$ cat config.mk
export PLATFORM = asap7
export DESIGN_NAME = joybus_tx
export DESIGN_NICKNAME = d
export VERILOG_FILES = /design/src/rtl/joybus_tx.sv
export SDC_FILE = /design/constraint.sdc
export NUM_CORES = 1
export LEC_CHECK = 0
export BUFFER_PORTS_ARGS = -buffer_cell BUFx2_ASAP7_75t_R
export CAP_MARGIN = 0
export CORE_AREA = 1 1 10.6 10.8
export CORNER = BC
export DETAILED_ROUTE_END_ITERATION = 6
export DIE_AREA = 0 0 11.6 11.8
export PLACE_DENSITY = 0.66
export SETUP_SLACK_MARGIN = 2.0
export SLEW_MARGIN = 40
export SYNTH_ARGS = -nofsm -noshare
export SYNTH_HDL_FRONTEND = slang
export SYNTH_SLANG_ARGS = --single-unit
$ cat constraint.sdc
# times in ps, capacitances in fF
create_clock -name clk -period 210 [get_ports clk]
set_clock_uncertainty 15 [all_clocks]
set_input_delay 42 -clock clk [delete_from_list [all_inputs] [get_ports clk]]
set_output_delay 42 -clock clk [all_outputs]
set_load 0.5 [all_outputs]
$ cat src/rtl/joybus_tx.sv
// joybus_tx
//   Console-side Joybus command transmitter. Shifts out up to 24 command
//   bits MSB-first as pulse-width encoded cells on the open-drain bus, then
//   appends the console stop bit. When the frame ends it pulses rx_start,
//   which arms the companion receiver before the controller begins to reply.
//
// Ports
//   clk       in   system clock
//   rst       in   asynchronous, active-high reset
//   tx_start  in   single-cycle request, sampled only while idle
//   tx_data   in   [23:0] command bits, left-aligned (bit 23 sent first)
//   tx_len    in   [4:0] number of data bits, 0..24 (larger values clamp to 24)
//   JB_TX     out  line drive: 0 pulls the bus low, 1 releases it
//   tx_busy   out  high from the accepted start until the frame ends
//   tx_done   out  one-cycle pulse when the frame ends
//   rx_start  out  one-cycle pulse coincident with tx_done
module joybus_tx #(
    parameter int CYC_PER_US = 25
) (
    input  logic        clk,
    input  logic        rst,
    input  logic        tx_start,
    input  logic [23:0] tx_data,
    input  logic [4:0]  tx_len,
    output logic        JB_TX,
    output logic        tx_busy,
    output logic        tx_done,
    output logic        rx_start
);

    localparam int T1   = CYC_PER_US;
    localparam int T3   = 3 * CYC_PER_US;
    localparam int CELL = 4 * CYC_PER_US;
    localparam int CW   = $clog2(CELL);

    localparam logic [CW-1:0] T1_M1 = CW'(T1 - 1);
    localparam logic [CW-1:0] T3_M1 = CW'(T3 - 1);

    typedef enum logic [1:0] {
        S_IDLE,
        S_LOW,
        S_HIGH,
        S_STOP_LOW
    } state_t;

    state_t          r_state;
    logic [CW-1:0]   r_cnt;
    logic [4:0]      r_bits;
    logic [23:0]     r_shift;
    logic            r_jb_tx;
    logic            r_busy;
    logic            r_done;
    logic            r_rx_start;

    logic [4:0]      w_len;
    logic [CW-1:0]   w_low_m1;
    logic [CW-1:0]   w_high_m1;

    assign w_len = (tx_len > 5'd24) ? 5'd24 : tx_len;

    // The bit being sent stays at r_shift[23] through both of its phases; the
    // shift only happens at the end of the high phase.
    assign w_low_m1  = r_shift[23] ? T1_M1 : T3_M1;
    assign w_high_m1 = r_shift[23] ? T3_M1 : T1_M1;

    always_ff @(posedge clk or posedge rst) begin
        if (rst) begin
            r_state    <= S_IDLE;
            r_cnt      <= '0;
            r_bits     <= '0;
            r_shift    <= '0;
            r_jb_tx    <= 1'b1;
            r_busy     <= 1'b0;
            r_done     <= 1'b0;
            r_rx_start <= 1'b0;
        end else begin
            r_done     <= 1'b0;
            r_rx_start <= 1'b0;
            case (r_state)
                S_IDLE: begin
                    r_jb_tx <= 1'b1;
                    if (tx_start) begin
                        // Line goes low on the accepting edge so the first low
                        // cycle is the very next one.
                        r_shift <= tx_data;
                        r_bits  <= w_len;
                        r_cnt   <= '0;
                        r_jb_tx <= 1'b0;
                        r_busy  <= 1'b1;
                        r_state <= (w_len != 5'd0) ? S_LOW : S_STOP_LOW;
                    end
                end
                S_LOW: begin
                    if (r_cnt == w_low_m1) begin
                        r_cnt   <= '0;
                        r_jb_tx <= 1'b1;
                        r_state <= S_HIGH;
                    end else begin
                        r_cnt <= r_cnt + 1'b1;
                    end
                end
                S_HIGH: begin
                    if (r_cnt == w_high_m1) begin
                        r_cnt   <= '0;
                        r_shift <= {r_shift[22:0], 1'b0};
                        r_bits  <= r_bits - 1'b1;
                        r_jb_tx <= 1'b0;
                        r_state <= (r_bits == 5'd1) ? S_STOP_LOW : S_LOW;
                    end else begin
                        r_cnt <= r_cnt + 1'b1;
                    end
                end
                S_STOP_LOW: begin
                    if (r_cnt == T1_M1) begin
                        r_cnt      <= '0;
                        r_jb_tx    <= 1'b1;
                        r_busy     <= 1'b0;
                        r_done     <= 1'b1;
                        r_rx_start <= 1'b1;
                        r_state    <= S_IDLE;
                    end else begin
                        r_cnt <= r_cnt + 1'b1;
                    end
                end
                default: begin
                    r_cnt   <= '0;
                    r_jb_tx <= 1'b1;
                    r_busy  <= 1'b0;
                    r_state <= S_IDLE;
                end
            endcase
        end
    end

    assign JB_TX    = r_jb_tx;
    assign tx_busy  = r_busy;
    assign tx_done  = r_done;
    assign rx_start = r_rx_start;

endmodule
$ cat asap7_excerpts/config.mk
# Excerpt of asap7/config.mk
# A value set with ?= is a default, which the design's own settings replace.
export DONT_USE_CELLS          = *x1p*_ASAP7* *xp*_ASAP7*
export DONT_USE_CELLS          += SDF* ICG*
export IO_PLACER_H             ?= M4
export IO_PLACER_V             ?= M5
export MIN_ROUTING_LAYER       ?= M2
export MIN_CLK_ROUTING_LAYER   ?= M4
export MAX_ROUTING_LAYER       ?= M7
$ cat asap7_excerpts/tech.lef
# Excerpt of asap7/lef/asap7_tech_1x_201209.lef
LAYER M2
  TYPE ROUTING ;
  DIRECTION HORIZONTAL ;
  WIDTH 0.018 ;
  PITCH 0.045 0.036 ;
END M2
LAYER M3
  TYPE ROUTING ;
  DIRECTION VERTICAL ;
  PITCH 0.036 ;
  WIDTH 0.018 ;
END M3
LAYER M4
  TYPE ROUTING ;
  DIRECTION HORIZONTAL ;
  PITCH 0.048 ;
  WIDTH 0.024 ;
END M4
LAYER M5
  TYPE ROUTING ;
  DIRECTION VERTICAL ;
  PITCH 0.048 ;
  WIDTH 0.024 ;
END M5
LAYER M6
  TYPE ROUTING ;
  DIRECTION HORIZONTAL ;
  PITCH 0.064 ;
  WIDTH 0.032 ;
END M6
LAYER M7
  TYPE ROUTING ;
  DIRECTION VERTICAL ;
  PITCH 0.064 ;
  WIDTH 0.032 ;
  TYPE ROUTING ;
  DIRECTION VERTICAL ;
END M7
# Excerpt of asap7/lef/asap7sc7p5t_28_R_1x_220121a.lef
SITE asap7sc7p5t
  CLASS CORE ;
  SIZE 0.054 BY 0.270 ;
END asap7sc7p5t
$ cat asap7_excerpts/setRC.tcl
# Excerpt of asap7/setRC.tcl
# kohm/um and fF/um, for estimates until the routed wires are extracted.
set_layer_rc -layer M2 -resistance 4.62311E-02 -capacitance 1.84542E-01
set_layer_rc -layer M3 -resistance 3.63251E-02 -capacitance 1.53955E-01
set_layer_rc -layer M4 -resistance 2.03083E-02 -capacitance 1.89434E-01
set_layer_rc -layer M5 -resistance 1.93005E-02 -capacitance 1.71593E-01
set_layer_rc -layer M6 -resistance 1.18619E-02 -capacitance 1.76146E-01
set_layer_rc -layer M7 -resistance 1.25311E-02 -capacitance 1.47030E-01
set_wire_rc -signal -resistance 3.23151E-02 -capacitance 1.73323E-01
set_wire_rc -clock -resistance 5.13971E-02 -capacitance 1.44549E-01
$ cat asap7_excerpts/cells.lib
/* An excerpt, not the whole library; the values are those that the flow read. It holds, for a
   selection of cell families, the type with the most total area after synthesis of run 1. Some
   cells of the worst setup path after layout of run 1 are included. Some of that path's arcs have
   their delay table, in full. Where several tables fit an arc's edges, the slowest sets its delay;
   tables that set no delay on this path are left out. All files have the units and conditions of
   the first. Everything else is left out. */
/* asap7/lib/NLDM/asap7sc7p5t_AO_RVT_FF_nldm_211120.lib.gz */
library (asap7sc7p5t_AO_RVT_FF_nldm_211120) {
  delay_model : table_lookup;
  capacitive_load_unit (1,ff);
  leakage_power_unit : "1pW";
  time_unit : "1ps";
  voltage_unit : "1V";
  nom_temperature : 0;
  nom_voltage : 0.77;
  operating_conditions (PVT_0P77V_0C) {
    process : 1;
    temperature : 0;
    voltage : 0.77;
  }
  lu_table_template (delay_template_7x7_x1) {
    variable_1 : input_net_transition;
    variable_2 : total_output_net_capacitance;
  }
  cell (AO21x1_ASAP7_75t_R) {
    area : 0.08748;
    leakage_power () {
      value : 82.0151;
    }
    pin (Y) {
      direction : output;
      function : "(A1 * A2) + (B)";
    }
    pin (A1) {
      direction : input;
      capacitance : 0.620008;
      rise_capacitance : 0.620008;
      fall_capacitance : 0.611597;
    }
    pin (A2) {
      direction : input;
      capacitance : 0.634173;
      rise_capacitance : 0.634173;
      fall_capacitance : 0.634001;
    }
    pin (B) {
      direction : input;
      capacitance : 0.634463;
      rise_capacitance : 0.626818;
      fall_capacitance : 0.634463;
    }
  }
  cell (AO22x1_ASAP7_75t_R) {
    area : 0.13122;
    pin (Y) {
      direction : output;
      function : "(A1 * A2) + (B1 * B2)";
      timing () {
        related_pin : "B1";
        timing_sense : positive_unate;
        timing_type : combinational;
        when : "(!A1 * A2 * B2)";
        cell_fall (delay_template_7x7_x1) {
          index_1 ("5, 10, 20, 40, 80, 160, 320");
          index_2 ("0.72, 1.44, 2.88, 5.76, 11.52, 23.04, 46.08");
          values ( \
            "17.9028, 20.2715, 24.2617, 31.3879, 44.9181, 71.6076, 124.848", \
            "19.3033, 21.6672, 25.6709, 32.7941, 46.324, 73.0184, 126.269", \
            "22.463, 24.8038, 28.7521, 35.8788, 49.4147, 76.1011, 129.35", \
            "27.6652, 30.0832, 34.1575, 41.3251, 54.7311, 81.4161, 134.656", \
            "34.9541, 37.4638, 41.6523, 48.8804, 62.475, 89.286, 142.565", \
            "45.3248, 48.0885, 52.4411, 59.8622, 73.4862, 100.277, 153.65", \
            "60.9065, 64.1218, 68.9325, 76.4782, 90.3115, 116.981, 170.229" \
          );
        }
      }
    }
    pin (A1) {
      direction : input;
      capacitance : 0.415121;
      rise_capacitance : 0.415121;
      fall_capacitance : 0.414887;
    }
    pin (A2) {
      direction : input;
      capacitance : 0.451093;
      rise_capacitance : 0.445555;
      fall_capacitance : 0.451093;
    }
    pin (B1) {
      direction : input;
      capacitance : 0.439486;
      rise_capacitance : 0.439486;
      fall_capacitance : 0.434294;
    }
    pin (B2) {
      direction : input;
      capacitance : 0.466129;
      rise_capacitance : 0.466129;
      fall_capacitance : 0.465552;
    }
  }
}
/* asap7/lib/NLDM/asap7sc7p5t_INVBUF_RVT_FF_nldm_220122.lib.gz */
library (asap7sc7p5t_INVBUF_RVT_FF_nldm_211120) {
  lu_table_template (delay_template_7x7_x1) {
    variable_1 : input_net_transition;
    variable_2 : total_output_net_capacitance;
  }
  cell (BUFx6f_ASAP7_75t_R) {
    area : 0.1458;
    pin (Y) {
      direction : output;
      function : "A";
      timing () {
        related_pin : "A";
        timing_sense : positive_unate;
        timing_type : combinational;
        cell_fall (delay_template_7x7_x1) {
          index_1 ("5, 10, 20, 40, 80, 160, 320");
          index_2 ("2.88, 5.76, 11.52, 23.04, 46.08, 92.16, 184.32");
          values ( \
            "11.6621, 13.293, 16.0337, 20.8956, 30.1405, 48.369, 84.7359", \
            "13.3651, 14.9841, 17.745, 22.5971, 31.841, 50.0699, 86.4332", \
            "16.4406, 18.0847, 20.795, 25.6444, 34.9128, 53.1437, 89.5148", \
            "20.8547, 22.59, 25.426, 30.38, 39.6808, 57.9089, 94.2168", \
            "27.0463, 28.9333, 31.9833, 37.1106, 46.4456, 64.7215, 101.006", \
            "35.7222, 37.8226, 41.1084, 46.4533, 55.8543, 74.0139, 110.301", \
            "48.2373, 50.5824, 54.2681, 60.1279, 69.7688, 87.9994, 124.265" \
          );
        }
      }
    }
    pin (A) {
      direction : input;
      capacitance : 1.33316;
      rise_capacitance : 1.33316;
      fall_capacitance : 1.32962;
    }
  }
}
/* asap7/lib/NLDM/asap7sc7p5t_OA_RVT_FF_nldm_211120.lib.gz */
library (asap7sc7p5t_OA_RVT_FF_nldm_211120) {
  cell (OA21x2_ASAP7_75t_R) {
    area : 0.10206;
    leakage_power () {
      value : 118.393;
    }
    pin (Y) {
      direction : output;
      function : "(A1 * B) + (A2 * B)";
    }
    pin (A1) {
      direction : input;
      capacitance : 0.618357;
      rise_capacitance : 0.61012;
      fall_capacitance : 0.618357;
    }
    pin (A2) {
      direction : input;
      capacitance : 0.64849;
      rise_capacitance : 0.64849;
      fall_capacitance : 0.648421;
    }
    pin (B) {
      direction : input;
      capacitance : 0.636321;
      rise_capacitance : 0.636321;
      fall_capacitance : 0.629252;
    }
  }
}
/* asap7/lib/NLDM/asap7sc7p5t_SIMPLE_RVT_FF_nldm_211120.lib.gz */
library (asap7sc7p5t_SIMPLE_RVT_FF_nldm_250407) {
  lu_table_template (delay_template_7x7) {
    variable_1 : input_net_transition;
    variable_2 : total_output_net_capacitance;
  }
  cell (AND3x1_ASAP7_75t_R) {
    area : 0.08748;
    pin (Y) {
      direction : output;
      function : "(A * B * C)";
      timing () {
        related_pin : "C";
        timing_sense : positive_unate;
        timing_type : combinational;
        cell_fall (delay_template_7x7) {
          index_1 ("5, 10, 20, 40, 80, 160, 320");
          index_2 ("0.72, 1.44, 2.88, 5.76, 11.52, 23.04, 46.08");
          values ( \
            "11.4215, 13.3751, 16.9057, 23.6723, 37.0274, 63.6743, 116.904", \
            "13.1027, 15.0537, 18.5917, 25.3606, 38.7264, 65.3638, 118.613", \
            "15.9746, 17.9579, 21.5274, 28.2997, 41.6746, 68.3109, 121.508", \
            "20.0091, 22.0642, 25.6933, 32.5355, 45.9396, 72.5796, 125.792", \
            "25.5281, 27.711, 31.4229, 38.2771, 51.6962, 78.3985, 131.616", \
            "33.1798, 35.5966, 39.5165, 46.4319, 59.8208, 86.5019, 139.816", \
            "44.1841, 46.9954, 51.2825, 58.402, 71.8316, 98.5371, 151.861" \
          );
        }
      }
    }
    pin (A) {
      direction : input;
      capacitance : 0.653322;
      rise_capacitance : 0.652422;
      fall_capacitance : 0.653322;
    }
    pin (B) {
      direction : input;
      capacitance : 0.612447;
      rise_capacitance : 0.612447;
      fall_capacitance : 0.601276;
    }
    pin (C) {
      direction : input;
      capacitance : 0.645417;
      rise_capacitance : 0.645417;
      fall_capacitance : 0.633478;
    }
  }
}
/* asap7/lib/NLDM/asap7sc7p5t_SEQ_RVT_FF_nldm_220123.lib */
library (asap7sc7p5t_SEQ_RVT_FF_nldm_220123) {
  cell (DFFASRHQNx1_ASAP7_75t_R) {
    area : 0.37908;
    leakage_power () {
      value : 190.671;
    }
    pin (QN) {
      direction : output;
      function : "IQN";
    }
    pin (CLK) {
      direction : input;
      capacitance : 0.503152;
      rise_capacitance : 0.503152;
      fall_capacitance : 0.502958;
    }
    pin (D) {
      direction : input;
      capacitance : 0.623429;
      rise_capacitance : 0.623429;
      fall_capacitance : 0.620511;
    }
    pin (RESETN) {
      direction : input;
      capacitance : 0.802909;
      rise_capacitance : 0.802909;
      fall_capacitance : 0.800303;
    }
    pin (SETN) {
      direction : input;
      capacitance : 1.16446;
      rise_capacitance : 1.16211;
      fall_capacitance : 1.16446;
    }
    ff (IQN,IQNN) {
      clear : "!SETN";
      clocked_on : "CLK";
      next_state : "!D";
      preset : "!RESETN";
    }
  }
}
* After elaboration in Yosys (flattened, before gate mapping)
Index checks and enable logic that the tools add are counted.
** Operators by class
- Eq/ne operators :: 11
- Reductions and logical operators :: 8
- Add/sub/neg operators :: 2
- Magnitude comparators :: 1
- Mux-type cells :: 31
** Operators with widths (count)
- two-way mux 24 bit :: 2
- one-hot mux 24 bit (2 select lines) :: 1
- two-way mux 7 bit :: 6
- one-hot mux 7 bit (4 select lines) :: 1
- two-way mux 5 bit :: 3
- equality test 7 bit :: 2
- two-way mux 2 bit :: 6
- one-hot mux 5 bit (2 select lines) :: 1
- AND reduction 3 bit :: 3
- two-way mux 1 bit :: 8
- inequality test 2 bit (second input constant) :: 4
- one-hot mux 2 bit (4 select lines) :: 1
- adder 7 x 1 -> 7 bit (second input constant) :: 1
- equality test 7 x 5 -> 1 bit (second input constant) :: 1
- equality test 5 x 1 -> 1 bit (second input constant) :: 1
- > comparator 5 bit (second input constant) :: 1
- nonzero test 5 bit :: 1
- subtractor 5 x 1 -> 5 bit (second input constant) :: 1
- equality test 2 bit (second input constant) :: 2
- one-hot mux 1 bit (4 select lines) :: 1
- AND reduction 4 bit :: 1
- nonzero test 2 bit :: 2
- equality test 2 x 1 -> 1 bit (second input constant) :: 1
- zero test 2 bit :: 1
- one-hot mux 1 bit (2 select lines) :: 1
** Word-level totals
- Input port bits :: 32
- Output and inout port bits :: 4
- Bits in registers :: 41
- Logic and storage cells :: 60

* Depth between registers and ports, before layout
Gate-level depths: netlist of run 1.
- Depth in word-level cells :: 6
- Gate-level depth with buffers :: 9
- Depth with buffers taken out :: 6

* Least setup slack after synthesis of run 1
OpenSTA, ideal clock, no wires.
- Path type :: flip-flop to flip-flop
- Start point :: register r_cnt[0]
- End point :: register r_shift[1]
- Library setup time :: 14.7 ps
- Required time :: 180.3 ps
- Path slack :: -29.3 ps
- Cell stages (with the launch flop) :: 9
- Data arrival time :: 209.7 ps
- Period minus slack after synthesis :: 239.3 ps
- Buffers on the path :: 2
- Cell sequence :: DFFASRHQNx1 INVx2 OR4x1 AO222x2 OR4x1 BUFx6f BUFx6f NAND2x1 OA21x2
** Between the ends
- Cells in the longest elaborated chain, start to end :: 3
** RTL lines
- start: declaration :: RTL line 47 : logic [CW-1:0] r_cnt;
- start signal: assignment :: RTL line 99 : r_cnt <= r_cnt + 1'b1;
- start signal: assignment :: RTL line 110 : r_cnt <= r_cnt + 1'b1;
- start signal: assignment :: RTL line 122 : r_cnt <= r_cnt + 1'b1;
- equality test 7 bit :: RTL line 103 : if (r_cnt == w_high_m1) begin
- inequality test 2 bit (no source line)
- AND reduction 3 bit (no source line)
- end signal: assignment :: RTL line 85 : r_shift <= tx_data;
- end signal: assignment :: RTL line 105 : r_shift <= {r_shift[22:0], 1'b0};
- end: declaration :: RTL line 49 : logic [23:0] r_shift;
No other way between the ends.
A chain may end at the register's enable or synchronous reset.

* Worst setup path in the final report of run 1
- Start point :: register r_state[0]
- End point :: register r_shift[5]
** Between the ends
- Cells in the longest elaborated chain, start to end :: 3
- Elaborated cells on any way between the ends :: 7
- Classes of those cells :: 3 x eq/ne; 1 x mux; 3 x reduce/logical
** RTL lines
- start: declaration :: RTL line 46 : state_t r_state;
- start signal: assignment :: RTL line 90 : r_state <= (w_len != 5'd0) ? S_LOW : S_STOP_LOW;
- start signal: assignment :: RTL line 108 : r_state <= (r_bits == 5'd1) ? S_STOP_LOW : S_LOW;
- equality test 2 bit / zero test 2 bit (equally long branches) :: RTL line 79 : case (r_state)
- inequality test 2 bit (no source line) / nonzero test 2 bit (equally long branches)
- AND reduction 3 bit (no source line)
Several ways; a longest one is shown, not always the timed one.

* Use of the excerpt's cells after synthesis of run 1
** Cells by type
- DFFASRHQNx1 :: count 41, area 15.542 um^2
- AO21x1 :: count 38, area 3.324 um^2
- OA21x2 :: count 32, area 3.266 um^2
- AND3x1 :: count 12, area 1.050 um^2
- BUFx6f :: count 2, area 0.292 um^2
- AO22x1 :: count 1, area 0.131 um^2
- types not in the excerpt (24) :: count 126, area 11.358 um^2
- total :: count 252, area 34.963 um^2

* Worst setup path after layout of run 1, arc by arc
Loads are pin plus wire capacitance. Wire resistance can move a delay away from a plain table lookup.
** Start of the path
- Path type :: flip-flop to flip-flop
- Launch clock arrival :: 38.9 ps
** Arcs
- DFFASRHQNx1 :: timing arc CLK->QN, edge in and out rise->fall, wire delay to the input 0.0 ps, input transition 26.5 ps, load capacitance 4.59 fF, arc delay 57.8 ps, arrival at the output 96.7 ps
- BUFx3 :: timing arc A->Y, edge in and out fall->fall, wire delay to the input 0.8 ps, input transition 37.5 ps, load capacitance 5.88 fF, arc delay 25.1 ps, arrival at the output 122.6 ps
- AND3x1 :: timing arc C->Y, edge in and out fall->fall, wire delay to the input 0.8 ps, input transition 14.6 ps, load capacitance 0.52 fF, arc delay 13.9 ps, arrival at the output 137.2 ps
- AO22x1 :: timing arc B1->Y, edge in and out fall->fall, wire delay to the input 0.0 ps, input transition 5.5 ps, load capacitance 1.59 fF, arc delay 20.8 ps, arrival at the output 158.0 ps
- OR4x2 :: timing arc C->Y, edge in and out fall->fall, wire delay to the input 0.2 ps, input transition 12.5 ps, load capacitance 3.65 fF, arc delay 37.0 ps, arrival at the output 195.2 ps
- BUFx6f :: timing arc A->Y, edge in and out fall->fall, wire delay to the input 0.3 ps, input transition 18.3 ps, load capacitance 22.16 fF, arc delay 23.2 ps, arrival at the output 218.7 ps
- NAND2x1 :: timing arc B->Y, edge in and out fall->rise, wire delay to the input 3.2 ps, input transition 26.5 ps, load capacitance 0.69 fF, arc delay 11.0 ps, arrival at the output 232.9 ps
- OA21x2 :: timing arc B->Y, edge in and out rise->rise, wire delay to the input 0.1 ps, input transition 13.4 ps, load capacitance 0.79 fF, arc delay 16.6 ps, arrival at the output 249.5 ps
** At the end point
- Data arrival time :: 249.6 ps
- Required time :: 222.2 ps
- Path slack :: -27.4 ps

==> key figures, run 1 <==
Logic synthesis
  – Combined area of all synthesized cells: 35.0 um^2
  – Ys flop type: DFFASRHQNx1_ASAP7_75t_R
  – Distinct cell type count of the synthesized netlist: 30
  – Syn Area/Cell: 0.139 um^2
  – Flip-flop and latch count after synthesis: 41
  – Number of cells produced by synthesis: 252
  – Fraction of the yosys area taken by sequential cells: 44.5%
  – Number of warning messages in the yosys log: 1
  – Fraction of registers with async set/reset: 100%

Clocking
  – Max clock buf depth: 2
  – Clock tree root buffer cell: BUFx2_ASAP7_75t_R
  – Clock-pin slew of the registers on the worst-case setup and hold paths: 27 ps
  – Number of buffers created by CTS: 5
  – Maximum level of the CTS H-tree: 2
  – CTS tree: built
  – Clock network latency to the later pin of the worst-skew pair: 40 ps
  – TritonCTS sink count: 41

Place
  – Final RePlAce weighted congestion: 0.575
  – I/O Buffers: 35
  – DP Worst Slack: -21.6 ps
  – DPL Wire Length: 493 um

Detailed routing
  – Total wire length: 658 um
  – Via density: 6.13
  – Detailed-router iteration count before antenna repair: 2
  – Antenna violation net count after detailed routing: 0
  – Routed wire length per instance: 1.54 um
  – Overall via count from detail_route: 2612
  – Number of remaining DRC errors: 0
  – Number of DRC markers in iteration 0: 94

Setup path
  – Setup slack, reg-to-reg: -27 ps
  – Worst R2R Start: r_state[0]
  – Critical path data required time: 222 ps
  – CP Data Arrival Time: 250 ps
  – Nature of the critical path startpoint: flip-flop
  – Length in cells of the worst reg-to-reg path: 7
  – Largest fanout on the critical path: 20
  – Critical setup path kind: reg2reg
  – FF-to-FF End: r_shift[5]
  – Nature of the critical path endpoint: flip-flop

Finish
  – Post-synthesis to final-layout area growth: 25.6%
  – Number of nets in the final layout: 386
  – Share of layout cells above drive strength 1: 36.2%
  – Multi-input logic area: 17.1 um^2
  – Filler cell count in the final layout: 503
  – Diode count: 0
  – Area taken by flip-flops and latches: 15.5 um^2

Floorplanning
  – Die footprint: 137 um^2
  – Core box area: 92.9 um^2
  – Core Rows: 36
  – Number of placed I/O pins: 36
  – Initial standard-cell utilization of the core: 37.6%
  – Overall die width: 11.6 um
  – Vert. Die Dim: 11.8 um

GRT
  – Maximum number of pins on one net before global-route repair: 42
  – Global-route wire length before repair: 1090 um
  – Number of global-route vias before repair: 2449
  – Leftover overflow at the end of global routing: 0
  – Combined global-route utilization of all metal layers: 6.15%

Status
  – Result of the run: finished, violations left
  – Violated checks: negative setup slack

STA
  – Slew HR: 83.7%
  – Timing-limited maximum frequency: 4210 MHz
  – Number of pins exceeding their max-slew limit in the final report: 0
  – Worst-Margin Slew: 52.2 ps
  – Final Hold Fails: 0
  – Sum of negative setup slack: -811 ps
  – Setup violators final: 35
  – Crit path setup slack, layout: -27.4 ps
  – Hold WS: 3.99 ps
  – RSZ-0062 raised after global routing: true
  – Post-layout min period: 237 ps
  – Period Utilization, post-route: 113%

Worst hold path
  – Type of the worst min-delay path: in2async

Run
  – Number of maximum-capacitance violations: 0

Power
  – Power per cell area: 8720 nW/um^2
  – Maximum ir drop on the vdd rail: 3.30 mV
  – Leakage power figure: 23.8 nW
[routing by layer]
layer | global-route usage, % | wire [um] | vias to the layer above
M6 | 0 | 0 | 0
M5 | 2.11 | 26 | 0
M4 | 1.92 | 44 | 33
M2 | 13.4 | 263 | 1443
M7 | 0 | 0 | -
M1 | - | - | 1017
M3 | 12.6 | 324 | 119
[how the worst max path moves through the flow]
stage / start / end / slack, ps
after floorplan: r_cnt[0] / r_shift[1] / -29
after global placement: r_cnt[0] / r_shift[5] / -20
after detailed placement: r_cnt[0] / r_shift[10] / -22
after CTS: r_cnt[0] / r_bits[3] / -26
after global routing: r_cnt[0] / r_bits[0] / -33
final: r_state[0] / r_shift[5] / -27
[placed cells by master (no fill, tap or decap), types with 2 or more instances in the layout]
cell type,count
OA21x2_ASAP7_75t_R,32
BUFx2_ASAP7_75t_R,41
NAND2x1_ASAP7_75t_R,22
OR4x1_ASAP7_75t_R,2
TIEHIx1_ASAP7_75t_R,41
INVx2_ASAP7_75t_R,2
NAND2x2_ASAP7_75t_R,3
AO21x1_ASAP7_75t_R,38
INVx1_ASAP7_75t_R,17
NOR2x1_ASAP7_75t_R,26
AND2x2_ASAP7_75t_R,5
AND3x1_ASAP7_75t_R,12
BUFx3_ASAP7_75t_R,30
BUFx6f_ASAP7_75t_R,4
NOR3x1_ASAP7_75t_R,2
OR2x2_ASAP7_75t_R,3
AO32x1_ASAP7_75t_R,3
OR3x1_ASAP7_75t_R,8
DFFASRHQNx1_ASAP7_75t_R,41
OAI21x1_ASAP7_75t_R,7
[synth_stat cells, drive strengths merged, types with 2 or more instances]
cell / number / area [um^2]
AND3: 12 / 1.05
OAI21: 7 / 0.816
OR3: 9 / 0.787
AO21: 38 / 3.32
AO32: 3 / 0.350
NOR3: 2 / 0.321
OR4: 3 / 0.306
NOR2: 27 / 2.36
OA21: 32 / 3.27
OR2: 3 / 0.262
BUF: 15 / 1.66
NAND2: 25 / 2.19
INV: 19 / 0.846
AND2: 5 / 0.437
DFFASRHQN: 41 / 15.5
[critical path, cell delays in order (launching register included)]
cell and delay [ps]:
DFFASRHQNx1_ASAP7_75t_R 58, BUFx3_ASAP7_75t_R 25, AND3x1_ASAP7_75t_R 14, AO22x1_ASAP7_75t_R 21
OR4x2_ASAP7_75t_R 37, BUFx6f_ASAP7_75t_R 23, NAND2x1_ASAP7_75t_R 11, OA21x2_ASAP7_75t_R 17
[cell families after synthesis]
logic type | synth area share (%)
compound gates | 24.3
xor+xnor | 0.917
buf+inv | 7.17
flops | 44.5
other cells | 0.125
simple gates | 23.0
[through the flow]
step | std cells | instance area, um^2 | util (%) | total power, mW
detailed placement | 416 | 43.0 | 46.3 | 0.224
finish | 426 | 43.9 | 47.3 | 0.383
floorplan | 292 | 37.0 | - | 0.205
CTS | 424 | 43.7 | 47.1 | 0.386
global placement | 416 | 43.0 | 46.3 | 0.224
global route | 426 | 43.9 | 47.3 | 0.397
[state kept, by name, indices dropped and copies added (netlist names)]
name and count:
r_state 2, r_bits 5, r_cnt 7, r_shift 24
tx_busy 1, JB_TX 1, rx_start 1
[cell type report]
type                       count  share of cell area (%)
sequential                    41                    35.4
tap                           72                    4.78
clock buffer                   6                    1.36
timing repair buffer          70                    13.3
multi-input combinational    176                    39.0
tie                           41                    4.08
clock inverter                 1                   0.166
inverter                      19                    1.96
[report_power, final]
group	switching [mW]	internal (mW)	leakage (nW)
combinational	0.0236	0.0213	19.0
sequential	0.00114	0.173	4.27
clock	0.0969	0.0672	0.495
total	0.122	0.261	23.8
[what timing repair did]
action / in CTS / in global routing
pin swaps: 0 / 2
setup endpoints to repair: 35 / 37
hold endpoints to repair: 1 / 0
hold buffers: 1 / 0
setup buffers: 0 / 2
resized for setup: 0 / 1
Power figures use the tool's default switching activity.
==> run 2: changes to the inputs <==
Settings changed: CORE_AREA 1 1 10.6 10.8 to 1 1 11.3 11.5, DIE_AREA 0 0 11.6 11.8 to 0 0 12.3 12.5, PLACE_DENSITY 0.66 to 0.6, SKIP_LAST_GASP from default to 1.
==> run 2 against run 1 <==
  * The flow still finishes with violations (negative setup slack)
  * First-iteration DRC count is 41% lower
  * Utilization is 5.0 points lower
  * Via count is 1.1% lower
  * Critical path depth stayed put
  * Cell count is 1.6% higher
  * Flip-flop and latch count stayed put
  * Count of clock-buffer cells in the layout is 1 lower
  * Maximum frequency is 2.8% lower
  * Routed wire length is 0.91% higher
  * Critical path type unchanged
  * Critical endpoint is now r_shift[18]
  * Largest cell class unchanged
  * Largest power group unchanged
==> key figures, run 2 (synthesized netlist as in run 1, its figures left out) <==
Detailed routing
  – Via density: 5.97
  – Total wire length: 664 um
  – Number of remaining DRC errors: 0
  – Number of DRC markers in iteration 0: 55
  – Detailed-router iteration count before antenna repair: 3
  – Overall via count from detail_route: 2583
  – Antenna violation net count after detailed routing: 0
  – Routed wire length per instance: 1.53 um

Clocking
  – CTS tree: built
  – Clock tree root buffer cell: BUFx2_ASAP7_75t_R
  – Max clock buf depth: 2
  – Number of buffers created by CTS: 5
  – Maximum level of the CTS H-tree: 2
  – Clock network latency to the later pin of the worst-skew pair: 42 ps
  – TritonCTS sink count: 41
  – Clock-pin slew of the registers on the worst-case setup and hold paths: 33 ps

Finish
  – Area taken by flip-flops and latches: 15.5 um^2
  – Filler cell count in the final layout: 557
  – Number of nets in the final layout: 388
  – Multi-input logic area: 17.2 um^2
  – Most frequent cells in the layout: 43 x BUFx2_ASAP7_75t_R, 41 x DFFASRHQNx1_ASAP7_75t_R, 41 x TIEHIx1_ASAP7_75t_R
  – Register bank with the most flops: r_shift
  – Regs by FF count: r_shift (24), r_cnt (7), r_bits (5)
  – Number of non-filler instances in the completed layout: 433
  – Most frequent standard cell in the layout excluding fill and tap cells: BUFx2_ASAP7_75t_R
  – Diode count: 0
  – Share of layout cells above drive strength 1: 37.0%
  – Post-synthesis to final-layout area growth: 27.2%
  – Flip-flop count of the largest register after layout: 24

Setup path
  – Largest fanout on the critical path: 12
  – Nature of the critical path startpoint: flip-flop
  – Length in cells of the worst reg-to-reg path: 7
  – Critical setup path kind: reg2reg
  – Nature of the critical path endpoint: flip-flop
  – CP Data Arrival Time: 257 ps
  – Critical path data required time: 223 ps

Power
  – Switching power summed over all nets: 133 uW
  – Reg power frac: 47.0%
  – Maximum ir drop on the vdd rail: 3.18 mV
  – Logic gate share of total power: 12.2%
  – Total power of the final layout: 370 uW
  – Clock Power Share: 40.7%
  – Internal Dissipation: 237 uW
  – Power per cell area: 8320 nW/um^2
  – Switching share of power: 36.0%
  – Leakage power figure: 24.5 nW

GRT
  – Maximum number of pins on one net before global-route repair: 42
  – Leftover overflow at the end of global routing: 0
  – Number of global-route vias before repair: 2449
  – Combined global-route utilization of all metal layers: 5.51%
  – Global-route wire length before repair: 1090 um

Floorplanning
  – Core box area: 105 um^2
  – Overall die width: 12.3 um
  – Vert. Die Dim: 12.5 um
  – Core Rows: 38
  – Initial standard-cell utilization of the core: 33.2%
  – Die footprint: 154 um^2
  – Number of placed I/O pins: 36

STA
  – Period Utilization, post-route: 116%
  – Timing-limited maximum frequency: 4100 MHz
  – Sum of negative setup slack: -966 ps
  – Worst-Margin Slew: 61.1 ps
  – Post-layout min period: 244 ps
  – Number of pins exceeding their max-slew limit in the final report: 0
  – Final Hold Fails: 0
  – Crit path setup slack, layout: -34.1 ps
  – Setup violators final: 35
  – Slew HR: 80.9%
  – RSZ-0062 raised after global routing: true

Place
  – Placed Cells incl. Taps: 418
  – Final RePlAce weighted congestion: 0.563
  – DPL Wire Length: 491 um
  – I/O Buffers: 35

Status
  – Result of the run: finished, violations left
  – Violated checks: negative setup slack

Run
  – Number of maximum-capacitance violations: 0

Worst hold path
  – Type of the worst min-delay path: in2reg
  – Hold Path Stages: 3
[run 2: path summary, 6_finish.rpt]
path | start | endpoint | slack, ps
worst min-delay path | tx_data[13] | r_shift[13] | 9
min in group asynchronous | rst | r_shift[1] | 10
max in group asynchronous | rst | JB_TX | 138
worst min register to register | tx_busy | tx_busy | 33
worst max-delay path | r_cnt[1] | r_shift[18] | -34
worst max register to register | r_cnt[1] | r_shift[18] | -34
[run 2: what timing repair did]
action	in CTS	in global routing
setup endpoints to repair	35	37
endpoints found under the hold margin	1	5
hold buffers	1	1
pin swaps	1	0
setup buffers	3	1
cloned	1	0
gates resized for setup	0	2
[run 2: power groups by stage]
stage               clock network (mW)  logic (mW)  registers (mW)
global placement                     0      0.0443           0.180
floorplan                            0      0.0252           0.180
CTS                              0.156      0.0448           0.174
detailed placement                   0      0.0442           0.180
global route                     0.162      0.0479           0.174
finish                           0.151      0.0452           0.174
[run 2: area by class of cell]
class / count / area share [%]
clock buffers: 5 / 0.820
clock inverters: 3 / 0.557
inverters: 19 / 1.90
multi-input cells: 176 / 38.8
flip-flops and latches: 41 / 35.0
well taps: 76 / 4.98
tie cells: 41 / 4.03
repair buffers: 72 / 14.0
[run 2: worst max-delay path, stage by stage (launching register included)]
cell and delay (ps):
DFFASRHQNx1_ASAP7_75t_R 52, INVx1_ASAP7_75t_R 11, OR3x1_ASAP7_75t_R 27, AO222x2_ASAP7_75t_R 32, OR4x2_ASAP7_75t_R 41, BUFx6f_ASAP7_75t_R 22, NAND2x1_ASAP7_75t_R 9, OA21x2_ASAP7_75t_R 17
[run 2: metal layers]
metal / track usage, % / vias to the layer above / wire length (um)
M1: - / 1022 / -
M2: 13.2 / 1436 / 281
M3: 10.2 / 104 / 306
M4: 1.52 / 21 / 49
M5: 2.15 / 0 / 26
M6: 0 / 0 / 0
M7: 0 / - / 0
[run 2: stage by stage]
| stage | utilization (%) | hold WS [ps] | instance area (um^2) | worst slack, ps |
|---|---|---|---|---|
| 4_1_cts | 42.0 | 0.383 | 44.2 | -33.1 |
| 3_5_place_dp | 41.0 | 32.3 | 43.2 | -28.5 |
| 6_report | 42.2 | 8.81 | 44.5 | -34.1 |
| 5_1_grt | 42.2 | 6.78 | 44.5 | -41.5 |
| 3_3_place_gp | 41.0 | 31.5 | 43.2 | -25.6 |
| 2_1_floorplan | - | 30.3 | 37.0 | -29.2 |
==> run 3: changes to the inputs <==
Settings changed: BUFFER_PORTS_ARGS -buffer_cell BUFx2_ASAP7_75t_R to default, DONT_BUFFER_PORTS from default to 1, PLACE_DENSITY 0.6 to 0.56.
==> run 3 against run 2 <==
  * The run still ends with negative setup slack unresolved
  * Worst hold slack worse by 4.4 ps
  * Utilization is 0.84 points lower
  * Critical path depth unchanged
  * Critical endpoint is now r_shift[1]
  * Largest cell class unchanged
  * Highest routed layer unchanged
==> key figures, run 3 (synthesized netlist as in run 1, its figures left out) <==
Finish
  – Share of layout cells above drive strength 1: 35.1%
  – Diode count: 0
  – Number of non-filler instances in the completed layout: 424
  – Flip-flop count of the largest register after layout: 24
  – Final design area excluding fillers: 43.6 um^2
  – Post-synthesis to final-layout area growth: 24.6%
  – Regs by FF count: r_shift (24), r_cnt (7), r_bits (5)
  – Register bank with the most flops: r_shift
  – Number of nets in the final layout: 379
  – Most frequent cells in the layout: 41 x DFFASRHQNx1_ASAP7_75t_R, 41 x TIEHIx1_ASAP7_75t_R, 38 x AO21x1_ASAP7_75t_R
  – Share of the core filled with cells in the final layout: 41.4%

STA
  – Crit path setup slack, layout: -30.0 ps
  – RSZ-0062 raised after global routing: true
  – Post-layout min period: 240 ps
  – Slew HR: 81.0%
  – Final Hold Fails: 0
  – Period Utilization, post-route: 114%
  – Worst-Margin Slew: 60.8 ps
  – Number of pins exceeding their max-slew limit in the final report: 0
  – Timing-limited maximum frequency: 4170 MHz
  – Setup violators final: 35

Place
  – Final RePlAce weighted congestion: 0.551
  – DPL Wire Length: 479 um
  – Placed Cells incl. Taps: 382
  – I/O Buffers: 0
  – Standard cell area after detailed placement: 40.4 um^2

Status
  – Result of the run: finished, violations left
  – Violated checks: negative setup slack

Setup path
  – CP Data Arrival Time: 253 ps
  – Largest fanout on the critical path: 20
  – Nature of the critical path startpoint: flip-flop
  – Critical path data required time: 223 ps
  – Nature of the critical path endpoint: flip-flop
  – Critical setup path kind: reg2reg

Clocking
  – Clock-pin slew of the registers on the worst-case setup and hold paths: 29 ps
  – Number of buffers created by CTS: 5
  – Clock network latency to the later pin of the worst-skew pair: 40 ps
  – Clock tree root buffer cell: BUFx2_ASAP7_75t_R
  – TritonCTS sink count: 41
  – Max clock buf depth: 2
  – Maximum level of the CTS H-tree: 2
  – CTS tree: built

Run
  – Number of maximum-capacitance violations: 0

Detailed routing
  – Number of remaining DRC errors: 0
  – Routed wire length per instance: 1.58 um
  – Antenna violation net count after detailed routing: 0
  – Detailed-router iteration count before antenna repair: 4
  – Via density: 5.99
  – Total wire length: 671 um
  – Number of DRC markers in iteration 0: 53
  – Overall via count from detail_route: 2541

GRT
  – Global-route wire length before repair: 1120 um
  – Leftover overflow at the end of global routing: 0
  – Maximum number of pins on one net before global-route repair: 42
  – Number of global-route vias before repair: 2469
  – Combined global-route utilization of all metal layers: 5.59%

Floorplanning
  – Core box area: 105 um^2
  – Initial standard-cell utilization of the core: 33.2%
  – Overall die width: 12.3 um
  – Core Rows: 38
  – Number of placed I/O pins: 36
  – Die footprint: 154 um^2
  – Vert. Die Dim: 12.5 um

Power
  – Leakage power figure: 23.6 nW
  – Switching power summed over all nets: 126 uW
  – Total power of the final layout: 365 uW
  – Logic gate share of total power: 11.6%
  – Internal Dissipation: 239 uW
  – Reg power frac: 47.8%
  – Clock Power Share: 40.7%
  – Maximum ir drop on the vdd rail: 3.06 mV
  – Switching share of power: 34.5%
  – Power per cell area: 8360 nW/um^2

Worst hold path
  – Type of the worst min-delay path: in2reg
run 3: cell count changes in the layout (fill, tap and decap cells not counted):
cell / delta
INVx1_ASAP7_75t_R: -1
INVx2_ASAP7_75t_R: +1
INVx3_ASAP7_75t_R: -1
NAND2x2_ASAP7_75t_R: -2
BUFx2_ASAP7_75t_R: -7
BUFx6f_ASAP7_75t_R: -2
BUFx3_ASAP7_75t_R: +1
NAND2x1_ASAP7_75t_R: +2
run 3: routing by layer:
| layer | vias to the layer above | routed length [um] | GRT usage, % |
|---|---|---|---|
| M7 | - | 0 | 0 |
| M6 | 0 | 0 | 0 |
| M5 | 0 | 27 | 2.04 |
| M4 | 24 | 52 | 1.81 |
| M3 | 106 | 320 | 10.9 |
| M2 | 1407 | 270 | 12.7 |
| M1 | 1004 | - | - |
run 3: layout make-up:
| class | instances | area, um^2 |
|---|---|---|
| fill | 562 | 61.7 |
| multi-input combinational | 176 | 17.1 |
| sequential | 41 | 15.5 |
| timing repair buffer | 63 | 5.42 |
| tap | 76 | 2.22 |
| tie | 41 | 1.79 |
| inverter | 19 | 0.860 |
| clock buffer | 6 | 0.437 |
| clock inverter | 2 | 0.175 |
run 3: path summary, 6_finish.rpt:
check                           startpoint          to  slack (ps)  depth (start not counted)
worst max-delay path              r_cnt[0]  r_shift[1]         -30                          7
worst min-delay path             tx_len[3]   r_bits[1]           4                          3
worst max register to register    r_cnt[0]  r_shift[1]         -30                          7
worst min register to register  r_shift[0]  r_shift[0]          32                          2
max in group asynchronous              rst       JB_TX         137                          4
min in group asynchronous              rst  r_shift[0]          14                          4
run 3: worst max-delay path, stage by stage (launching register included):
cell and delay (ps):
DFFASRHQNx1_ASAP7_75t_R 49, INVx2_ASAP7_75t_R 7, OR4x1_ASAP7_75t_R 32, AO222x2_ASAP7_75t_R 33, OR4x2_ASAP7_75t_R 37, BUFx6f_ASAP7_75t_R 23
NAND2x1_ASAP7_75t_R 11, OA21x2_ASAP7_75t_R 16
run 3: power groups by stage:
stage	combinational, mW	clock [mW]	sequential [mW]
floorplan	0.0252	0	0.180
global placement	0.0289	0	0.180
detailed placement	0.0290	0	0.180
CTS	0.0411	0.153	0.174
global route	0.0449	0.162	0.174
finish	0.0422	0.148	0.174
run 3: metrics by stage:
step                TNS [ps]  hold WS [ps]  setup WS [ps]
global placement        -637          31.6          -22.8
finish                  -835          4.41          -30.0
detailed placement      -661          32.0          -24.0
floorplan               -762          30.3          -29.2
CTS                     -803         0.316          -28.9
global route           -1011          2.47          -36.5
run 3: what timing repair did:
item                       4_1_cts  5_1_grt
pin swaps                        1        1
setup buffers                    2        2
gates cloned                     0        0
hold buffers                    27        3
hold endpoints to repair        68        3
setup endpoints to repair       35       37
resized for setup                0        1
